`config.mk`:
```
export PLATFORM = ihp-sg13g2
export DESIGN_NAME = memory_bus
export DESIGN_NICKNAME = d
export VERILOG_FILES = /design/src/rtl/memory_bus_pkg.sv /design/src/rtl/memory_bus_hram.sv /design/src/rtl/memory_bus.sv
export SDC_FILE = /design/constraint.sdc
export NUM_CORES = 1
export LEC_CHECK = 0
export ABC_AREA = 1
export BUFFER_PORTS_ARGS = -buffer_cell sg13g2_buf_2
export CORE_MARGIN = 18
export CORE_UTILIZATION = 30
export DETAILED_ROUTE_END_ITERATION = 12
export PLACE_DENSITY = 0.46
export SYNTH_ARGS = -nofsm -noshare
export SYNTH_HDL_FRONTEND = slang
export SYNTH_HIERARCHICAL = 1
export SYNTH_SLANG_ARGS = --single-unit
```
`constraint.sdc`:
```
create_clock -name clk -period 3.6 [get_ports clk]
set_clock_uncertainty 0.15 [all_clocks]
set_input_delay 0.54 -clock clk [delete_from_list [all_inputs] [get_ports clk]]
set_output_delay 0.54 -clock clk [all_outputs]
set_load 0.03 [all_outputs]
```
`src/rtl/memory_bus_pkg.sv`:
```
// Shared definitions for the CPU memory responder: region enum, address map
// boundaries and OAM DMA constants.
package memory_bus_pkg;

    typedef enum logic [2:0] {
        CART     = 3'd0,
        VRAM     = 3'd1,
        WRAM     = 3'd2,
        OAM      = 3'd3,
        IO       = 3'd4,
        HRAM     = 3'd5,
        DMA_REG  = 3'd6,
        UNUSABLE = 3'd7
    } mem_region_e;

    typedef enum logic [1:0] {
        DMA_IDLE   = 2'd0,
        DMA_SETUP  = 2'd1,
        DMA_ACTIVE = 2'd2
    } dma_state_e;

    localparam logic [15:0] CART_LO_END  = 16'h7FFF;
    localparam logic [15:0] VRAM_END     = 16'h9FFF;
    localparam logic [15:0] CART_HI_END  = 16'hBFFF;
    localparam logic [15:0] WRAM_END     = 16'hDFFF;
    localparam logic [15:0] ECHO_START   = 16'hE000;
    localparam logic [15:0] ECHO_END     = 16'hFDFF;
    localparam logic [15:0] OAM_START    = 16'hFE00;
    localparam logic [15:0] OAM_END      = 16'hFE9F;
    localparam logic [15:0] UNUSABLE_END = 16'hFEFF;
    localparam logic [15:0] IO_END       = 16'hFF7F;
    localparam logic [15:0] IE_ADDR      = 16'hFFFF;
    localparam logic [15:0] DMA_REG_ADDR = 16'hFF46;

    localparam logic [7:0]  ECHO_SRC_MIN    = 8'hE0;
    localparam int          HRAM_DEPTH      = 127;
    localparam int          DMA_LEN_DEFAULT = 160;

    // Echo RAM (E000-FDFF) aliases C000-DDFF: drop address bit 13.
    function automatic logic [15:0] clear_bit13(input logic [15:0] a);
        return {a[15:14], 1'b0, a[12:0]};
    endfunction

endpackage

```
`src/rtl/memory_bus_hram.sv`:
```
// 127x8 single-port synchronous RAM (high RAM), one-cycle read latency.
// Contents are deliberately left unreset.
module hram
    import memory_bus_pkg::*;
(
    input  logic       clk,
    input  logic       sel,
    input  logic       we,
    input  logic [6:0] addr,
    input  logic [7:0] wdata,
    output logic [7:0] rdata
);

    logic [7:0] mem_r [0:HRAM_DEPTH-1];
    logic [7:0] rdata_r;

    // Write on selected write cycles, otherwise register the addressed byte.
    always_ff @(posedge clk) begin
        if (sel) begin
            if (we) begin
                mem_r[addr] <= wdata;
            end else begin
                rdata_r <= mem_r[addr];
            end
        end
    end

    assign rdata = rdata_r;

endmodule

```
`src/rtl/memory_bus.sv`:
```
// CPU memory responder: decodes per-M-cycle requests onto a shared one-hot
// target bus, holds HRAM internally and runs the OAM DMA engine at FF46.
module memory_bus
    import memory_bus_pkg::*;
#(
    parameter int DMA_LEN = DMA_LEN_DEFAULT
) (
    input  logic        clk,
    input  logic        reset_n,
    input  logic [1:0]  t_cycle,
    input  logic        cpu_mem_enable,
    input  logic        cpu_mem_write,
    input  logic [15:0] cpu_addr,
    input  logic [7:0]  cpu_data_out,
    output logic [7:0]  cpu_data_in,
    output logic [15:0] bus_addr,
    output logic [7:0]  bus_wdata,
    output logic        bus_write,
    output logic        sel_cart,
    output logic        sel_vram,
    output logic        sel_wram,
    output logic        sel_oam,
    output logic        sel_io,
    input  logic [7:0]  cart_rdata,
    input  logic [7:0]  vram_rdata,
    input  logic [7:0]  wram_rdata,
    input  logic [7:0]  oam_rdata,
    input  logic [7:0]  io_rdata,
    output logic        dma_active
);

    localparam logic [7:0] DMA_LAST_IDX = 8'(DMA_LEN - 1);

    function automatic mem_region_e decode_addr(input logic [15:0] a);
        mem_region_e r;
        if (a <= CART_LO_END)       r = CART;
        else if (a <= VRAM_END)     r = VRAM;
        else if (a <= CART_HI_END)  r = CART;
        else if (a <= ECHO_END)     r = WRAM;
        else if (a <= OAM_END)      r = OAM;
        else if (a <= UNUSABLE_END) r = UNUSABLE;
        else if (a == DMA_REG_ADDR) r = DMA_REG;
        else if (a <= IO_END)       r = IO;
        else if (a == IE_ADDR)      r = IO;
        else                        r = HRAM;
        return r;
    endfunction

    function automatic logic [7:0] read_mux(input mem_region_e r,
                                            input logic [7:0] cart, vram, wram,
                                            input logic [7:0] oam, io, hr, dreg);
        logic [7:0] d;
        case (r)
            CART:    d = cart;
            VRAM:    d = vram;
            WRAM:    d = wram;
            OAM:     d = oam;
            IO:      d = io;
            HRAM:    d = hr;
            DMA_REG: d = dreg;
            default: d = 8'hFF;
        endcase
        return d;
    endfunction

    dma_state_e  state_r, next_state_s;
    logic [7:0]  idx_r, next_idx_s;
    logic [7:0]  src_r;
    logic        load_src_s, start_s, boundary_s;
    logic        dma_active_r;

    logic [15:0] dma_base_s, dma_src_addr_s;
    mem_region_e dma_src_region_s, dma_region_r;
    mem_region_e cpu_region_s, cpu_eff_region_s, cpu_region_r;
    logic        cpu_rd_r, cpu_wr_r;
    logic [7:0]  cpu_rd_data_s, dma_rd_data_s;

    logic        sel_cart_r, sel_vram_r, sel_wram_r, sel_oam_r, sel_io_r;
    logic        sel_any_s;
    logic [15:0] bus_addr_r;
    logic [7:0]  bus_wdata_r, cpu_data_in_r;
    logic        bus_write_r;

    logic        hram_sel_r, hram_we_r;
    logic [6:0]  hram_addr_r;
    logic [7:0]  hram_wdata_r, hram_rdata_s;

    hram u_hram (
        .clk   (clk),
        .sel   (hram_sel_r),
        .we    (hram_we_r),
        .addr  (hram_addr_r),
        .wdata (hram_wdata_r),
        .rdata (hram_rdata_s)
    );

    // DMA next-state: start on FF46 write at the M-cycle boundary, step per M-cycle.
    always_comb begin
        boundary_s   = (t_cycle == 2'd3);
        start_s      = boundary_s && cpu_mem_enable && cpu_mem_write &&
                       (cpu_addr == DMA_REG_ADDR);
        next_state_s = state_r;
        next_idx_s   = idx_r;
        load_src_s   = 1'b0;
        case (state_r)
            DMA_IDLE: begin
                if (start_s) begin
                    next_state_s = DMA_SETUP;
                    load_src_s   = 1'b1;
                end else begin
                    next_state_s = DMA_IDLE;
                end
            end
            DMA_SETUP: begin
                if (start_s) begin
                    next_state_s = DMA_SETUP;
                    load_src_s   = 1'b1;
                end else if (boundary_s) begin
                    next_state_s = DMA_ACTIVE;
                    next_idx_s   = 8'd0;
                end else begin
                    next_state_s = DMA_SETUP;
                end
            end
            DMA_ACTIVE: begin
                if (boundary_s) begin
                    if (idx_r == DMA_LAST_IDX) begin
                        next_state_s = DMA_IDLE;
                        next_idx_s   = 8'd0;
                    end else begin
                        next_idx_s = idx_r + 8'd1;
                    end
                end else begin
                    next_state_s = DMA_ACTIVE;
                end
            end
            default: begin
                next_state_s = DMA_IDLE;
                next_idx_s   = 8'd0;
            end
        endcase
    end

    // DMA state, index, source page and the registered active flag.
    always_ff @(posedge clk or negedge reset_n) begin
        if (!reset_n) begin
            state_r      <= DMA_IDLE;
            idx_r        <= 8'd0;
            src_r        <= 8'h00;
            dma_active_r <= 1'b0;
        end else begin
            state_r      <= next_state_s;
            idx_r        <= next_idx_s;
            dma_active_r <= (next_state_s == DMA_ACTIVE);
            if (load_src_s) begin
                src_r <= cpu_data_out;
            end else begin
                src_r <= src_r;
            end
        end
    end

    // Address/region decode for the CPU request and the upcoming DMA source byte.
    always_comb begin
        dma_base_s = {src_r, 8'h00} + {8'h00, next_idx_s};
        if (src_r >= ECHO_SRC_MIN) begin
            dma_src_addr_s = clear_bit13(dma_base_s);
        end else begin
            dma_src_addr_s = dma_base_s;
        end
        dma_src_region_s = decode_addr(dma_src_addr_s);
        cpu_region_s     = decode_addr(cpu_addr);
        if (!cpu_mem_enable) begin
            cpu_eff_region_s = UNUSABLE;
        end else if (dma_active_r && (cpu_region_s != HRAM)) begin
            cpu_eff_region_s = UNUSABLE;
        end else begin
            cpu_eff_region_s = cpu_region_s;
        end
        cpu_rd_data_s = read_mux(cpu_region_r, cart_rdata, vram_rdata, wram_rdata,
                                 oam_rdata, io_rdata, hram_rdata_s, src_r);
        dma_rd_data_s = read_mux(dma_region_r, cart_rdata, vram_rdata, wram_rdata,
                                 oam_rdata, io_rdata, hram_rdata_s, src_r);
        sel_any_s = sel_cart_r | sel_vram_r | sel_wram_r | sel_oam_r | sel_io_r;
    end

    // Target bus sequencing: CPU owns t1-t2 when idle; DMA owns t0-t2 when active.
    always_ff @(posedge clk or negedge reset_n) begin
        if (!reset_n) begin
            sel_cart_r    <= 1'b0;
            sel_vram_r    <= 1'b0;
            sel_wram_r    <= 1'b0;
            sel_oam_r     <= 1'b0;
            sel_io_r      <= 1'b0;
            bus_addr_r    <= 16'h0000;
            bus_wdata_r   <= 8'h00;
            bus_write_r   <= 1'b0;
            cpu_data_in_r <= 8'hFF;
            cpu_region_r  <= UNUSABLE;
            dma_region_r  <= UNUSABLE;
            cpu_rd_r      <= 1'b0;
            cpu_wr_r      <= 1'b0;
            hram_sel_r    <= 1'b0;
            hram_we_r     <= 1'b0;
            hram_addr_r   <= 7'd0;
            hram_wdata_r  <= 8'h00;
        end else begin
            case (t_cycle)
                2'd0: begin
                    cpu_region_r <= cpu_eff_region_s;
                    cpu_rd_r     <= cpu_mem_enable && !cpu_mem_write;
                    cpu_wr_r     <= cpu_mem_enable && cpu_mem_write;
                    hram_sel_r   <= (cpu_eff_region_s == HRAM);
                    hram_we_r    <= 1'b0;
                    hram_addr_r  <= cpu_addr[6:0];
                    hram_wdata_r <= cpu_data_out;
                    if (!dma_active_r) begin
                        sel_cart_r <= (cpu_eff_region_s == CART);
                        sel_vram_r <= (cpu_eff_region_s == VRAM);
                        sel_wram_r <= (cpu_eff_region_s == WRAM);
                        sel_oam_r  <= (cpu_eff_region_s == OAM);
                        sel_io_r   <= (cpu_eff_region_s == IO);
                        if (cpu_mem_enable) begin
                            bus_addr_r  <= (cpu_addr >= ECHO_START && cpu_addr <= ECHO_END)
                                           ? clear_bit13(cpu_addr) : cpu_addr;
                            bus_wdata_r <= cpu_data_out;
                        end
                    end
                end
                2'd1: begin
                    hram_we_r <= hram_sel_r && cpu_wr_r;
                    if (dma_active_r) begin
                        sel_cart_r  <= 1'b0;
                        sel_vram_r  <= 1'b0;
                        sel_wram_r  <= 1'b0;
                        sel_oam_r   <= 1'b1;
                        sel_io_r    <= 1'b0;
                        bus_addr_r  <= OAM_START + {8'h00, idx_r};
                        bus_wdata_r <= dma_rd_data_s;
                        bus_write_r <= 1'b1;
                    end else begin
                        bus_write_r <= cpu_wr_r && sel_any_s;
                    end
                end
                2'd2: begin
                    sel_cart_r  <= 1'b0;
                    sel_vram_r  <= 1'b0;
                    sel_wram_r  <= 1'b0;
                    sel_oam_r   <= 1'b0;
                    sel_io_r    <= 1'b0;
                    bus_write_r <= 1'b0;
                    hram_sel_r  <= 1'b0;
                    hram_we_r   <= 1'b0;
                    cpu_rd_r    <= 1'b0;
                    if (cpu_rd_r) begin
                        cpu_data_in_r <= cpu_rd_data_s;
                    end
                end
                2'd3: begin
                    if (next_state_s == DMA_ACTIVE) begin
                        sel_cart_r   <= (dma_src_region_s == CART);
                        sel_vram_r   <= (dma_src_region_s == VRAM);
                        sel_wram_r   <= (dma_src_region_s == WRAM);
                        sel_oam_r    <= (dma_src_region_s == OAM);
                        sel_io_r     <= (dma_src_region_s == IO);
                        bus_addr_r   <= dma_src_addr_s;
                        dma_region_r <= dma_src_region_s;
                        hram_sel_r   <= (dma_src_region_s == HRAM);
                        hram_we_r    <= 1'b0;
                        hram_addr_r  <= dma_src_addr_s[6:0];
                    end
                end
                default: begin
                    bus_write_r <= 1'b0;
                end
            endcase
        end
    end

    assign sel_cart    = sel_cart_r;
    assign sel_vram    = sel_vram_r;
    assign sel_wram    = sel_wram_r;
    assign sel_oam     = sel_oam_r;
    assign sel_io      = sel_io_r;
    assign bus_addr    = bus_addr_r;
    assign bus_wdata   = bus_wdata_r;
    assign bus_write   = bus_write_r;
    assign cpu_data_in = cpu_data_in_r;
    assign dma_active  = dma_active_r;

endmodule

```
==> impl_results.rst, run 1 <==
.. list-table::
   :header-rows: 1

   * - Metric
     - Value
   * - Ratio of routed vias to standard cells
     - 5.693
   * - Pins over their fanout limit
     - 1
   * - Commonest non-fill, non-tap cells in the layout
     - nand2_1, o21ai_1, dfrbpq_1
   * - Routability congestion estimate
     - 0.4430
   * - P_sw
     - around 6300 uW
   * - Total congestion overflow
     - 0
   * - Hold Worst Slack
     - 134.1 ps
   * - TAP cells
     - 0
   * - Setup bufs post-CTS
     - 0
   * - Post-Syn Area per Cell
     - between 15 and 20 um^2
   * - Starting utilization of the core area
     - around 30%
   * - Proportion of power drawn by combinational gates
     - 8.0%
   * - Ratio of total power to cell area
     - 273.8 mW/mm^2
   * - DRC violation count after routing
     - 0
   * - Final max-slew violation count
     - 0
   * - Antenna violations before repair
     - 0
   * - Core box area
     - 0.3445 mm^2
   * - Number of levels the H-tree was split into
     - 5
   * - Sequential-to-total area share from yosys stat
     - 52.09%
   * - Cell at the slowest stage of the critical path
     - nor2_2
   * - Clock transition time at the flip-flop clock pins of the worst setup and hold paths
     - roughly 20 ps
   * - Vias in the first global route
     - 46570
   * - Number of distinct library cells after synthesis
     - 33
   * - P_leak
     - about 15 uW
   * - Setup slack after layout
     - between 700 and 800 ps
   * - Detailed-routing iteration count for the pre-antenna-repair pass
     - 4
   * - Post-synthesis register bit count
     - roughly 1100
   * - Min-delay worst type
     - reg -> reg
   * - Clock tree buffer depth
     - 4
   * - Number of vias after detailed routing
     - between 40000 and 50000
   * - Highest net fanout along the worst path
     - 8
   * - Violations in the final reports
     - max-fanout violations
   * - Share of final-layout standard cells stronger than drive strength 1
     - 8.741%
   * - Result of the run
     - finished with violations
   * - Top area cells in the synthesized netlist
     - dfrbpq_1, nand2_1, o21ai_1, buf_8, buf_4
   * - PortBufs
     - 108
   * - Worst ir drop on vdd
     - 12760 uV
   * - Clock tree from TritonCTS
     - built
   * - Int Power
     - 25480 uW
   * - Filler cell count
     - 22750
   * - Final hold violation count
     - 0
   * - Total number of nets in the final design
     - between 8000 and 9000
   * - Shortest clock period the worst path allows after layout
     - ~2800 ps
   * - Die span in y
     - 624.6 um
   * - Setup-failing EPs final
     - 0
   * - Number of antenna repair diodes
     - 0
   * - Row count
     - 155
   * - Share of total power in the clock network
     - 38.3%
   * - Number of CTS-inserted buffers
     - 188
   * - Cell depth of the worst min-delay path
     - 2
   * - Setup slack on the worst flop-to-flop path
     - 770 ps
   * - Post-synthesis to final-layout area growth
     - 11.90%
   * - Initial DRC count
     - ~2400
   * - RSZ-0062 raised after global routing
     - false
   * - Most used flip-flop cell after synthesis
     - dfrbpq_1
   * - Kind of launch point of the worst setup path
     - register
   * - Clock network latency to the later pin of the worst-skew pair
     - 450 ps
   * - I/O pin cnt
     - 109
   * - Total Negative Setup Slacks
     - 0 ps
   * - Data required time at the worst endpoint
     - 3780 ps
   * - Gate count of the mapped netlist
     - 6545
   * - Register share of total power
     - 53.6%
   * - Worst slew margin
     - 72.53%
   * - Tightest Pin Transition
     - 688.9 ps
   * - Max-Cap Viols
     - 0
   * - Most common cell after layout, fill and taps aside
     - nand2_1
   * - Cell area after technology mapping
     - 0.1039 mm^2
   * - Setup slack at placement
     - 755.2 ps
   * - Root buf cell
     - buf_16
   * - Routed wire length per instance
     - about 33 um
   * - Wire length of the first global-routing pass
     - approximately 380000 um
   * - Critical path's most frequent cell
     - buf_1
   * - Arrival time at the worst endpoint
     - roughly 3000 ps
   * - Maximum number of pins on one net before global-route repair
     - 17
   * - Die width
     - 624.6 um
   * - Type of the worst setup path
     - reg -> reg
   * - Cell taking the most area after synthesis
     - dfrbpq_1
   * - DIE AREA
     - around 0.4 mm^2
   * - Critical path's largest stage delay
     - approximately 370 ps
   * - Critical path cell sequence
     - buf_1 > nand2_2 > nor2_2 > buf_1 > buf_1 > buf_1 > nand2_2 > nand2_2 > nor2_2 > nand2_1 > nand2_1 > nor2b_1 > nand3_1 > nor2_2 > nor2b_2
   * - Total Routing Usage GR
     - 8.569%
   * - Share of Yosys cell area claimed by the top area cell type
     - 52.09%
   * - Remaining antenna violation count after routing
     - 0
   * - Sinks on Clock Net
     - 1105
   * - Sw Ratio
     - 19.92%
   * - Worst reg-to-reg path cell count
     - 15
   * - Nature of the critical path endpoint
     - register
   * - Aggregate routed wire length
     - 264300 um
   * - Fin crit share
     - 78.55%
   * - Count of synthesis-stage warnings from yosys
     - 4
   * - Detailed-placement wirelength estimate
     - 202100 um
   * - Highest Clock Rate
     - about 350 MHz
==> cell usage after synthesis (3+ instances only) <==
cell type / number
nor3_2: 7
buf_2: 38
nor2_1: 265
nor2b_2: 5
nand4_1: 18
buf_1: 112
a22oi_1: 65
dfrbpq_1: 1105
a21o_1: 3
nor2b_1: 52
inv_1: 204
o21ai_1: 1206
dlygate4sd2_1: 10
nand2_2: 192
nand2b_1: 16
inv_4: 3
buf_4: 219
nand3_1: 190
nand2_1: 2385
a21oi_2: 14
buf_16: 49
nor3_1: 22
buf_8: 157
a21oi_1: 68
nor2_2: 110
and2_1: 8
inv_2: 12
==> layer usage <==
metal   global-route usage, %  routed length (um)
Metal5                      0                 146
Metal4                 0.1270                5734
Metal3                  15.14              127300
Metal2                  19.34              131200
==> state kept, by name, summed over array words and instances (netlist names), 7 cells and up <==
| name | count |
|---|---|
| bus_addr | 16 |
| bus_wdata | 8 |
| cpu_data_in | 8 |
| hram_addr_r | 7 |
| hram_wdata_r | 8 |
| idx_r | 8 |
| src_r | 8 |
| u_hram/mem_r | 1016 |
| u_hram/rdata | 8 |
==> path summary, 6_finish.rpt <==
kind / start / end
max in group asynchronous: reset_n / bus_wdata[1]$_DFFE_PN0P_
worst max-delay path: hram_addr_r[1]$_DFFE_PN0P_ / u_hram/rdata[6]$_DFFE_PP_
worst max register to register: hram_addr_r[1]$_DFFE_PN0P_ / u_hram/rdata[6]$_DFFE_PP_
min in group asynchronous: reset_n / bus_addr[6]$_DFFE_PN0P_
worst min register to register: bus_wdata[2]$_DFFE_PN0P_ / bus_wdata[2]$_DFFE_PN0P_
worst min-delay path: bus_wdata[2]$_DFFE_PN0P_ / bus_wdata[2]$_DFFE_PN0P_
==> stage by stage <==
step	power, uW	instance area (um^2)	util (%)	std cells
floorplan	19040	111400	-	7568
global placement	19800	107200	31.12	7795
detailed placement	19800	107200	31.12	7795
CTS	32010	116300	33.76	7997
global route	32760	116300	33.76	7997
finish	31840	116300	33.76	7997
==> final cells by class <==
| class | count | area, um^2 | area share (%) |
|---|---|---|---|
| sequential | 1105 | 54130 | 46.55 |
| multi-input combinational | 4631 | 38090 | 32.75 |
| clock buffer | 200 | 9072 | 7.801 |
| tie | 1024 | 7432 | 6.391 |
| timing repair buffer | 815 | 6300 | 5.417 |
| inverter | 221 | 1266 | 1.089 |
| clock inverter | 1 | 5.443 | 0.004681 |
==> power groups by stage <==
stage	Sequential, uW	Combinational [uW]	Clock [uW]
6_report	17100	2550	12200
5_1_grt	17100	2840	12800
4_1_cts	17100	2590	12300
3_5_place_dp	17200	2580	0
3_3_place_gp	17200	2580	0
2_1_floorplan	17200	1850	0
==> kinds of logic after synthesis <==
group / after synthesis / synth area share [%]
multiplexers: 2 / 0.03492
flip-flops: 1105 / 52.09
AND/OR/NAND/NOR: 3273 / 24.58
AO/OA/AOI/OAI: 1356 / 12.03
other: 1 / 0.006983
buffers and inverters: 808 / 11.26
==> worst max-delay path: cells and delay by family (launching register included) <==
family        cells  cell delay, ps
buf+inv           4            1020
simple gates     11            1350
flops             1             190
==> what timing repair did <==
| action | 4_1_cts | 5_1_grt |
|---|---|---|
| hold buffers | 1 | 0 |
| resized for setup | 0 | 0 |
| endpoints found under the setup margin | 0 | 0 |
| hold endpoints to repair | 1 | 0 |
Note: power is estimated with default switching activity, not from simulation.
==> inputs of run 2 (changes only) <==
Settings changed: PLACE_DENSITY 0.46 to 0.48.
Clock period 3.6 ns to 2.6 ns, I/O delays scaled along.
==> impl_results.rst, run 2 (synthesis gave the netlist of run 1 again) <==
.. list-table::
   :header-rows: 1

   * - Metric
     - Value
   * - Clock tree buffer depth
     - 4
   * - Die span in y
     - 624.6 um
   * - Routability congestion estimate
     - approximately 0.45
   * - Detailed-placement wirelength estimate
     - 200800 um
   * - Sinks on Clock Net
     - 1105
   * - Setup slack at placement
     - about 4.7 ps
   * - Cell area after placement
     - 0.1085 mm^2
   * - Remaining antenna violation count after routing
     - 0
   * - PortBufs
     - 108
   * - Highest Clock Rate
     - 407.8 MHz
   * - Aggregate routed wire length
     - 261800 um
   * - Cell count after placement
     - between 7000 and 8000
   * - Die width
     - 624.6 um
   * - Shortest clock period the worst path allows after layout
     - 2452 ps
   * - Final Util
     - 34.37%
   * - Kind of launch point of the worst setup path
     - register
   * - Starting utilization of the core area
     - 30.17%
   * - Post-synthesis to final-layout area growth
     - 13.94%
   * - Critical path cell sequence
     - buf_1 > inv_4 > nor3_1 > buf_4 > buf_2 > buf_2 > nand2_1 > nand2_1 > nor2_2 > nand2_1 > nand2_1 > nand2_1 > nor2_2 > nand2_1 > nor2_2 > a21oi_2
   * - Row count
     - approximately 160
   * - Root buf cell
     - buf_16
   * - Non-Filler Cell Area, Final
     - 0.1184 mm^2
   * - Number of buffers and inverters on the critical path
     - 5
   * - Critical path's largest stage delay
     - 290 ps
   * - Grt Metal4 use
     - 0.04197%
   * - Share of final-layout standard cells stronger than drive strength 1
     - 10.23%
   * - Cell at the slowest stage of the critical path
     - dfrbpq_1
   * - Power after layout
     - 44360 uW
   * - Pins over their fanout limit
     - 1
   * - Total congestion overflow
     - 0
   * - Total number of nets in the final design
     - 8193
   * - Setup-failing EPs final
     - 0
   * - Top delay family on crit path
     - simple AND/OR/NAND/NOR gates
   * - TAP cells
     - 0
   * - Tightest Pin Transition
     - 770.8 ps
   * - Min-delay worst type
     - reg -> reg
   * - Final hold violation count
     - 0
   * - Clock tree from TritonCTS
     - built
   * - Filler cell count
     - 22570
   * - Core box area
     - 0.3445 mm^2
   * - Number of levels the H-tree was split into
     - 5
   * - Ratio of routed vias to standard cells
     - 5.681
   * - Routed wire length per instance
     - 32.19 um
   * - Layout Cells excl Fill
     - 8134
   * - Most common cell after layout, fill and taps aside
     - nand2_1
   * - Violations in the final reports
     - max-fanout violations
   * - Data required time at the worst endpoint
     - 2770 ps
   * - Number of vias after detailed routing
     - 46210
   * - Maximum number of pins on one net before global-route repair
     - 17
   * - Register containing the most flip-flops in the final layout
     - u_hram/mem_r
   * - Arrival time at the worst endpoint
     - 2630 ps
   * - Worst slew margin
     - roughly 70%
   * - Metal3 GRT Util
     - 15.07%
   * - Metal2 usage
     - between 10% and 20%
   * - Highest net fanout along the worst path
     - 8
   * - Type of the worst setup path
     - reg -> reg
   * - I/O pin cnt
     - between 100 and 150
   * - Number of CTS-inserted buffers
     - ~190
   * - Final max-slew violation count
     - 0
   * - Initial DRC count
     - 2356
   * - Antenna violations before repair
     - 0
   * - Top Usage Layer GRT
     - Metal2
   * - DIE AREA
     - 0.3901 mm^2
   * - Critical path's most frequent cell
     - nand2_1
   * - P_leak
     - 14.65 uW
   * - Wire length of the first global-routing pass
     - roughly 370000 um
   * - RSZ-0062 raised after global routing
     - false
   * - Max reg flops
     - 1016
   * - DRC violation count after routing
     - 0
   * - Clock transition time at the flip-flop clock pins of the worst setup and hold paths
     - 30 ps
   * - Total Routing Usage GR
     - about 8.5%
   * - Setup slack after layout
     - 147.5 ps
   * - Max-Cap Viols
     - 0
   * - Nature of the critical path endpoint
     - register
   * - Ratio of total power to cell area
     - 374.6 mW/mm^2
   * - Worst ir drop on vdd
     - 17850 uV
   * - Vias in the first global route
     - between 40000 and 50000
   * - Detailed-routing iteration count for the pre-antenna-repair pass
     - 5
   * - Result of the run
     - finished with violations
   * - Clock network latency to the later pin of the worst-skew pair
     - around 450 ps
   * - Number of antenna repair diodes
     - 0
   * - Fin crit share
     - roughly 94%
   * - Commonest non-fill, non-tap cells in the layout
     - nand2_1, o21ai_1, dfrbpq_1
run 2: final cells by class:
type	count	area (um^2)	area share (%)
flip-flops and latches	1105	54130	45.72
multi-input cells	4631	38100	32.17
clock buffers	200	9072	7.661
repair buffers	952	8408	7.101
tie cells	1024	7432	6.276
inverters	221	1266	1.070
clock inverters	1	5.443	0.004597
run 2: where the power goes:
| group | switching [uW] | internal (uW) | total [uW] |
|---|---|---|---|
| sequential | 227 | 23400 | 23700 |
| clock | 5660 | 11200 | 16900 |
| combinational | 2930 | 917 | 3850 |
run 2: through the flow:
| step | hold slack [ps] | setup TNS [ps] |
|---|---|---|
| 2_1_floorplan | 114.6 | 0 |
| 3_3_place_gp | 126.2 | -6.290 |
| 3_5_place_dp | 129.2 | 0 |
| 4_1_cts | 3.802 | 0 |
| 5_1_grt | 3.637 | 0 |
| 6_report | 133.9 | 0 |
run 2: worst paths after layout:
| kind | start | endpoint | slack [ps] | cells after the start |
|---|---|---|---|---|
| worst max-delay path | hram_addr_r[2]$_DFFE_PN0P_ | u_hram/rdata[2]$_DFFE_PP_ | 150 | 16 |
| worst min-delay path | u_hram/mem_r[13][4]$_DFFE_PP_ | u_hram/mem_r[13][4]$_DFFE_PP_ | 130 | 2 |
| worst max register to register | hram_addr_r[2]$_DFFE_PN0P_ | u_hram/rdata[2]$_DFFE_PP_ | 150 | 16 |
| worst min register to register | u_hram/mem_r[13][4]$_DFFE_PP_ | u_hram/mem_r[13][4]$_DFFE_PP_ | 130 | 2 |
| max in group asynchronous | reset_n | hram_wdata_r[4]$_DFFE_PN0P_ | 1140 | 5 |
| min in group asynchronous | reset_n | bus_addr[7]$_DFFE_PN0P_ | 430 | 2 |
run 2: what timing repair did:
| item | in CTS | in global routing |
|---|---|---|
| setup endpoints to repair | 0 | 3 |
| hold buffers | 47 | 1 |
| endpoints found under the hold margin | 49 | 1 |
| gates resized for setup | 0 | 4 |
| setup buffers | 0 | 2 |
run 2: per-layer routing:
layer | vias to the layer above | wire length (um)
Metal1 | 23950 | -
Metal2 | 21520 | 128800
Metal3 | 741 | 126800
Metal4 | 5 | 6189
Metal5 | - | 46
run 2: worst reg2reg max path: stages (launching register included):
cell and delay, ps:
dfrbpq_1 290, buf_1 170, inv_4 40, nor3_1 230, buf_4 290, buf_2 200
buf_2 190, nand2_1 130, nand2_1 80, nor2_2 40, nand2_1 50, nand2_1 50
nand2_1 110, nor2_2 60, nand2_1 140, nor2_2 70, a21oi_2 50
==> inputs of run 3 (changes only) <==
Settings changed: CORE_UTILIZATION 30 to 55, PLACE_DENSITY 0.48 to 0.78, SLEW_MARGIN set to 0.
==> impl_results.rst, run 3 (synthesis gave the netlist of run 1 again) <==
.. list-table::
   :header-rows: 1

   * - Metric
     - Value
   * - Share of final-layout standard cells stronger than drive strength 1
     - 9.552%
   * - Top Usage Layer GRT
     - Metal2
   * - Routed wire length per instance
     - ~29 um
   * - Hold endpoint
     - bus_addr[12]$_DFFE_PN0P_
   * - Wire length of the first global-routing pass
     - 349300 um
   * - Sinks on Clock Net
     - around 1100
   * - Min-Delay Startpoint
     - cpu_addr[12]
   * - Sw Ratio
     - 19.28%
   * - Final hold violation count
     - 0
   * - Vias in the first global route
     - 46890
   * - Ratio of total power to cell area
     - 373.6 mW/mm^2
   * - Max reg flops
     - 1016
   * - Nature of the critical path endpoint
     - register
   * - Clock network latency to the later pin of the worst-skew pair
     - between 400 and 500 ps
   * - RSZ-0062 raised after global routing
     - false
   * - Capturing point of the worst reg2reg path
     - u_hram/rdata[6]$_DFFE_PP_
   * - DR WL Metal4
     - between 15000 and 20000 um
   * - Total number of nets in the final design
     - 8141
   * - Setup bufs post-CTS
     - 0
   * - Proportion of power drawn by combinational gates
     - 8.1%
   * - Metal2 WL
     - approximately 110000 um
   * - Aggregate routed wire length
     - ~240000 um
   * - Setup slack on the worst flop-to-flop path
     - 160 ps
   * - Result of the run
     - finished with violations
   * - PortBufs
     - 108
   * - Fin crit share
     - 93.89%
   * - Initial DRC count
     - about 3700
   * - Clock tree from TritonCTS
     - built
   * - Total Negative Setup Slacks
     - 0 ps
   * - Area occupied by multi-input gates
     - 0.03809 mm^2
   * - Setup slack after layout
     - 158.9 ps
   * - Register containing the most flip-flops in the final layout
     - u_hram/mem_r
   * - Tightest Pin Transition
     - between 600 and 700 ps
   * - TAP cells
     - 0
   * - Clock tree buffer depth
     - 4
   * - Pins over their fanout limit
     - 1
   * - Number of vias after detailed routing
     - 48680
   * - Remaining antenna violation count after routing
     - 0
   * - Most common cell after layout, fill and taps aside
     - nand2_1
   * - DRC violation count after routing
     - 0
   * - Die span in y
     - between 400 and 500 um
   * - Type of the worst setup path
     - reg -> reg
   * - Highest Clock Rate
     - between 400 and 500 MHz
   * - Clock transition time at the flip-flop clock pins of the worst setup and hold paths
     - 20 ps
   * - Metal2 usage
     - 32.11%
   * - Worst ir drop on vdd
     - 18900 uV
   * - Final max-slew violation count
     - 0
   * - Grt Metal4 use
     - 1.034%
   * - Total Routing Usage GR
     - 13.42%
   * - Reg area
     - approximately 0.054 mm^2
   * - Worst reg-to-reg path cell count
     - 14
   * - Root buf cell
     - buf_16
   * - P_sw
     - 8458 uW
   * - Antenna violations before repair
     - 0
   * - Total congestion overflow
     - 0
   * - Number of antenna repair diodes
     - 0
   * - Register share of total power
     - 53.9%
   * - Starting utilization of the core area
     - a little under three fifths
   * - Detailed-routing iteration count for the pre-antenna-repair pass
     - 5
   * - Cell depth of the worst min-delay path
     - 4
   * - Highest net fanout along the worst path
     - 8
   * - Ratio of routed vias to standard cells
     - 6.023
   * - Setup-failing EPs final
     - 0
   * - Row count
     - 114
   * - Maximum number of pins on one net before global-route repair
     - 17
   * - Setup slack at placement
     - 192.4 ps
   * - Source of the worst register-to-register timing path
     - hram_addr_r[0]$_DFFE_PN0P_
   * - Die width
     - 470.7 um
   * - Shortest clock period the worst path allows after layout
     - 2441 ps
   * - P_leak
     - 5.055 uW
   * - Worst slew margin
     - 73.80%
   * - Share of total power in the clock network
     - 37.9%
   * - Number of CTS-inserted buffers
     - around 190
   * - Routability congestion estimate
     - 0.5036
   * - Number of levels the H-tree was split into
     - 5
   * - Data required time at the worst endpoint
     - roughly 2800 ps
   * - Int Power
     - between 30000 and 40000 uW
   * - Arrival time at the worst endpoint
     - 2590 ps
   * - Violations in the final reports
     - max-fanout violations
   * - Commonest non-fill, non-tap cells in the layout
     - nand2_1, o21ai_1, dfrbpq_1
   * - Min-delay worst type
     - in -> reg
   * - Total length of routed Metal3 wires
     - 105300 um
   * - Detailed-placement wirelength estimate
     - 179100 um
   * - DIE AREA
     - 0.2216 mm^2
   * - Core box area
     - around 0.19 mm^2
   * - Filler cell count
     - 9390
   * - Metal3 GRT Util
     - 21.62%
   * - Power after layout
     - 43870 uW
   * - Kind of launch point of the worst setup path
     - register
   * - Max-Cap Viols
     - 0
   * - I/O pin cnt
     - 109
   * - Post-synthesis to final-layout area growth
     - 12.98%
[run 3: through the flow]
stage / hold slack [ps] / util, % / cells / instance area [um^2]
after global routing: 25.43 / 62.73 / 8082 / 117400
after CTS: 2.770 / 62.73 / 8082 / 117400
after detailed placement: 130.0 / 57.64 / 7854 / 107900
final: 104.2 / 62.73 / 8082 / 117400
after global placement: 124.9 / 57.64 / 7854 / 107900
after floorplan: 114.6 / - / 7568 / 111400
[run 3: critical path: stages, from the launching register on]
cell and delay, ps:
dfrbpq_1 270, buf_1 190, buf_1 240, buf_1 210, buf_1 200, buf_1 200
nand3_1 100, nor2b_1 80, a21oi_1 160, nor2_1 80, nand2_1 70, nand2_1 150
nand2_2 120, nor2_2 50, nor2b_2 40
[run 3: routing by layer]
| metal | vias up | part of all wire (%) |
|---|---|---|
| Metal3 | 2215 | 44 |
| Metal2 | 22500 | 47 |
| Metal4 | 89 | 7.9 |
| Metal1 | 23880 | - |
| Metal5 | - | 0.29 |
[run 3: how the worst max path moves through the flow]
stage	from	to	slack [ps]	cells after the start
floorplan	t_cycle[0]	bus_addr[13]$_DFFE_PN0P_	850	15
global placement	hram_addr_r[0]$_DFFE_PN0P_	u_hram/rdata[6]$_DFFE_PP_	220	14
detailed placement	hram_addr_r[0]$_DFFE_PN0P_	u_hram/rdata[2]$_DFFE_PP_	190	14
CTS	hram_addr_r[0]$_DFFE_PN0P_	u_hram/rdata[2]$_DFFE_PP_	180	14
global route	hram_addr_r[0]$_DFFE_PN0P_	u_hram/rdata[6]$_DFFE_PP_	40	14
finish	hram_addr_r[0]$_DFFE_PN0P_	u_hram/rdata[6]$_DFFE_PP_	160	14
[run 3: cell type report]
type | count | share of cell area [%]
Clock buffer | 200 | 7.726
Clock inverter | 1 | 0.004636
Inverter | 221 | 1.079
Multi-Input combinational cell | 4631 | 32.44
Sequential cell | 1105 | 46.10
Tie cell | 1024 | 6.329
Timing Repair Buffer | 900 | 6.325
[run 3: what timing repair did]
item,CTS,global route
setup endpoints to repair,0,1
endpoints found under the hold margin,35,0
hold buffers,27,0
gates resized for setup,0,1
[run 3: power groups by stage]
stage / sequential [uW] / clock, uW / combinational (uW)
final: 23700 / 16600 / 3560
after CTS: 23700 / 16600 / 3460
after floorplan: 23800 / 0 / 2570
after detailed placement: 23800 / 0 / 3420
after global placement: 23800 / 0 / 3390
after global routing: 23700 / 17200 / 3820
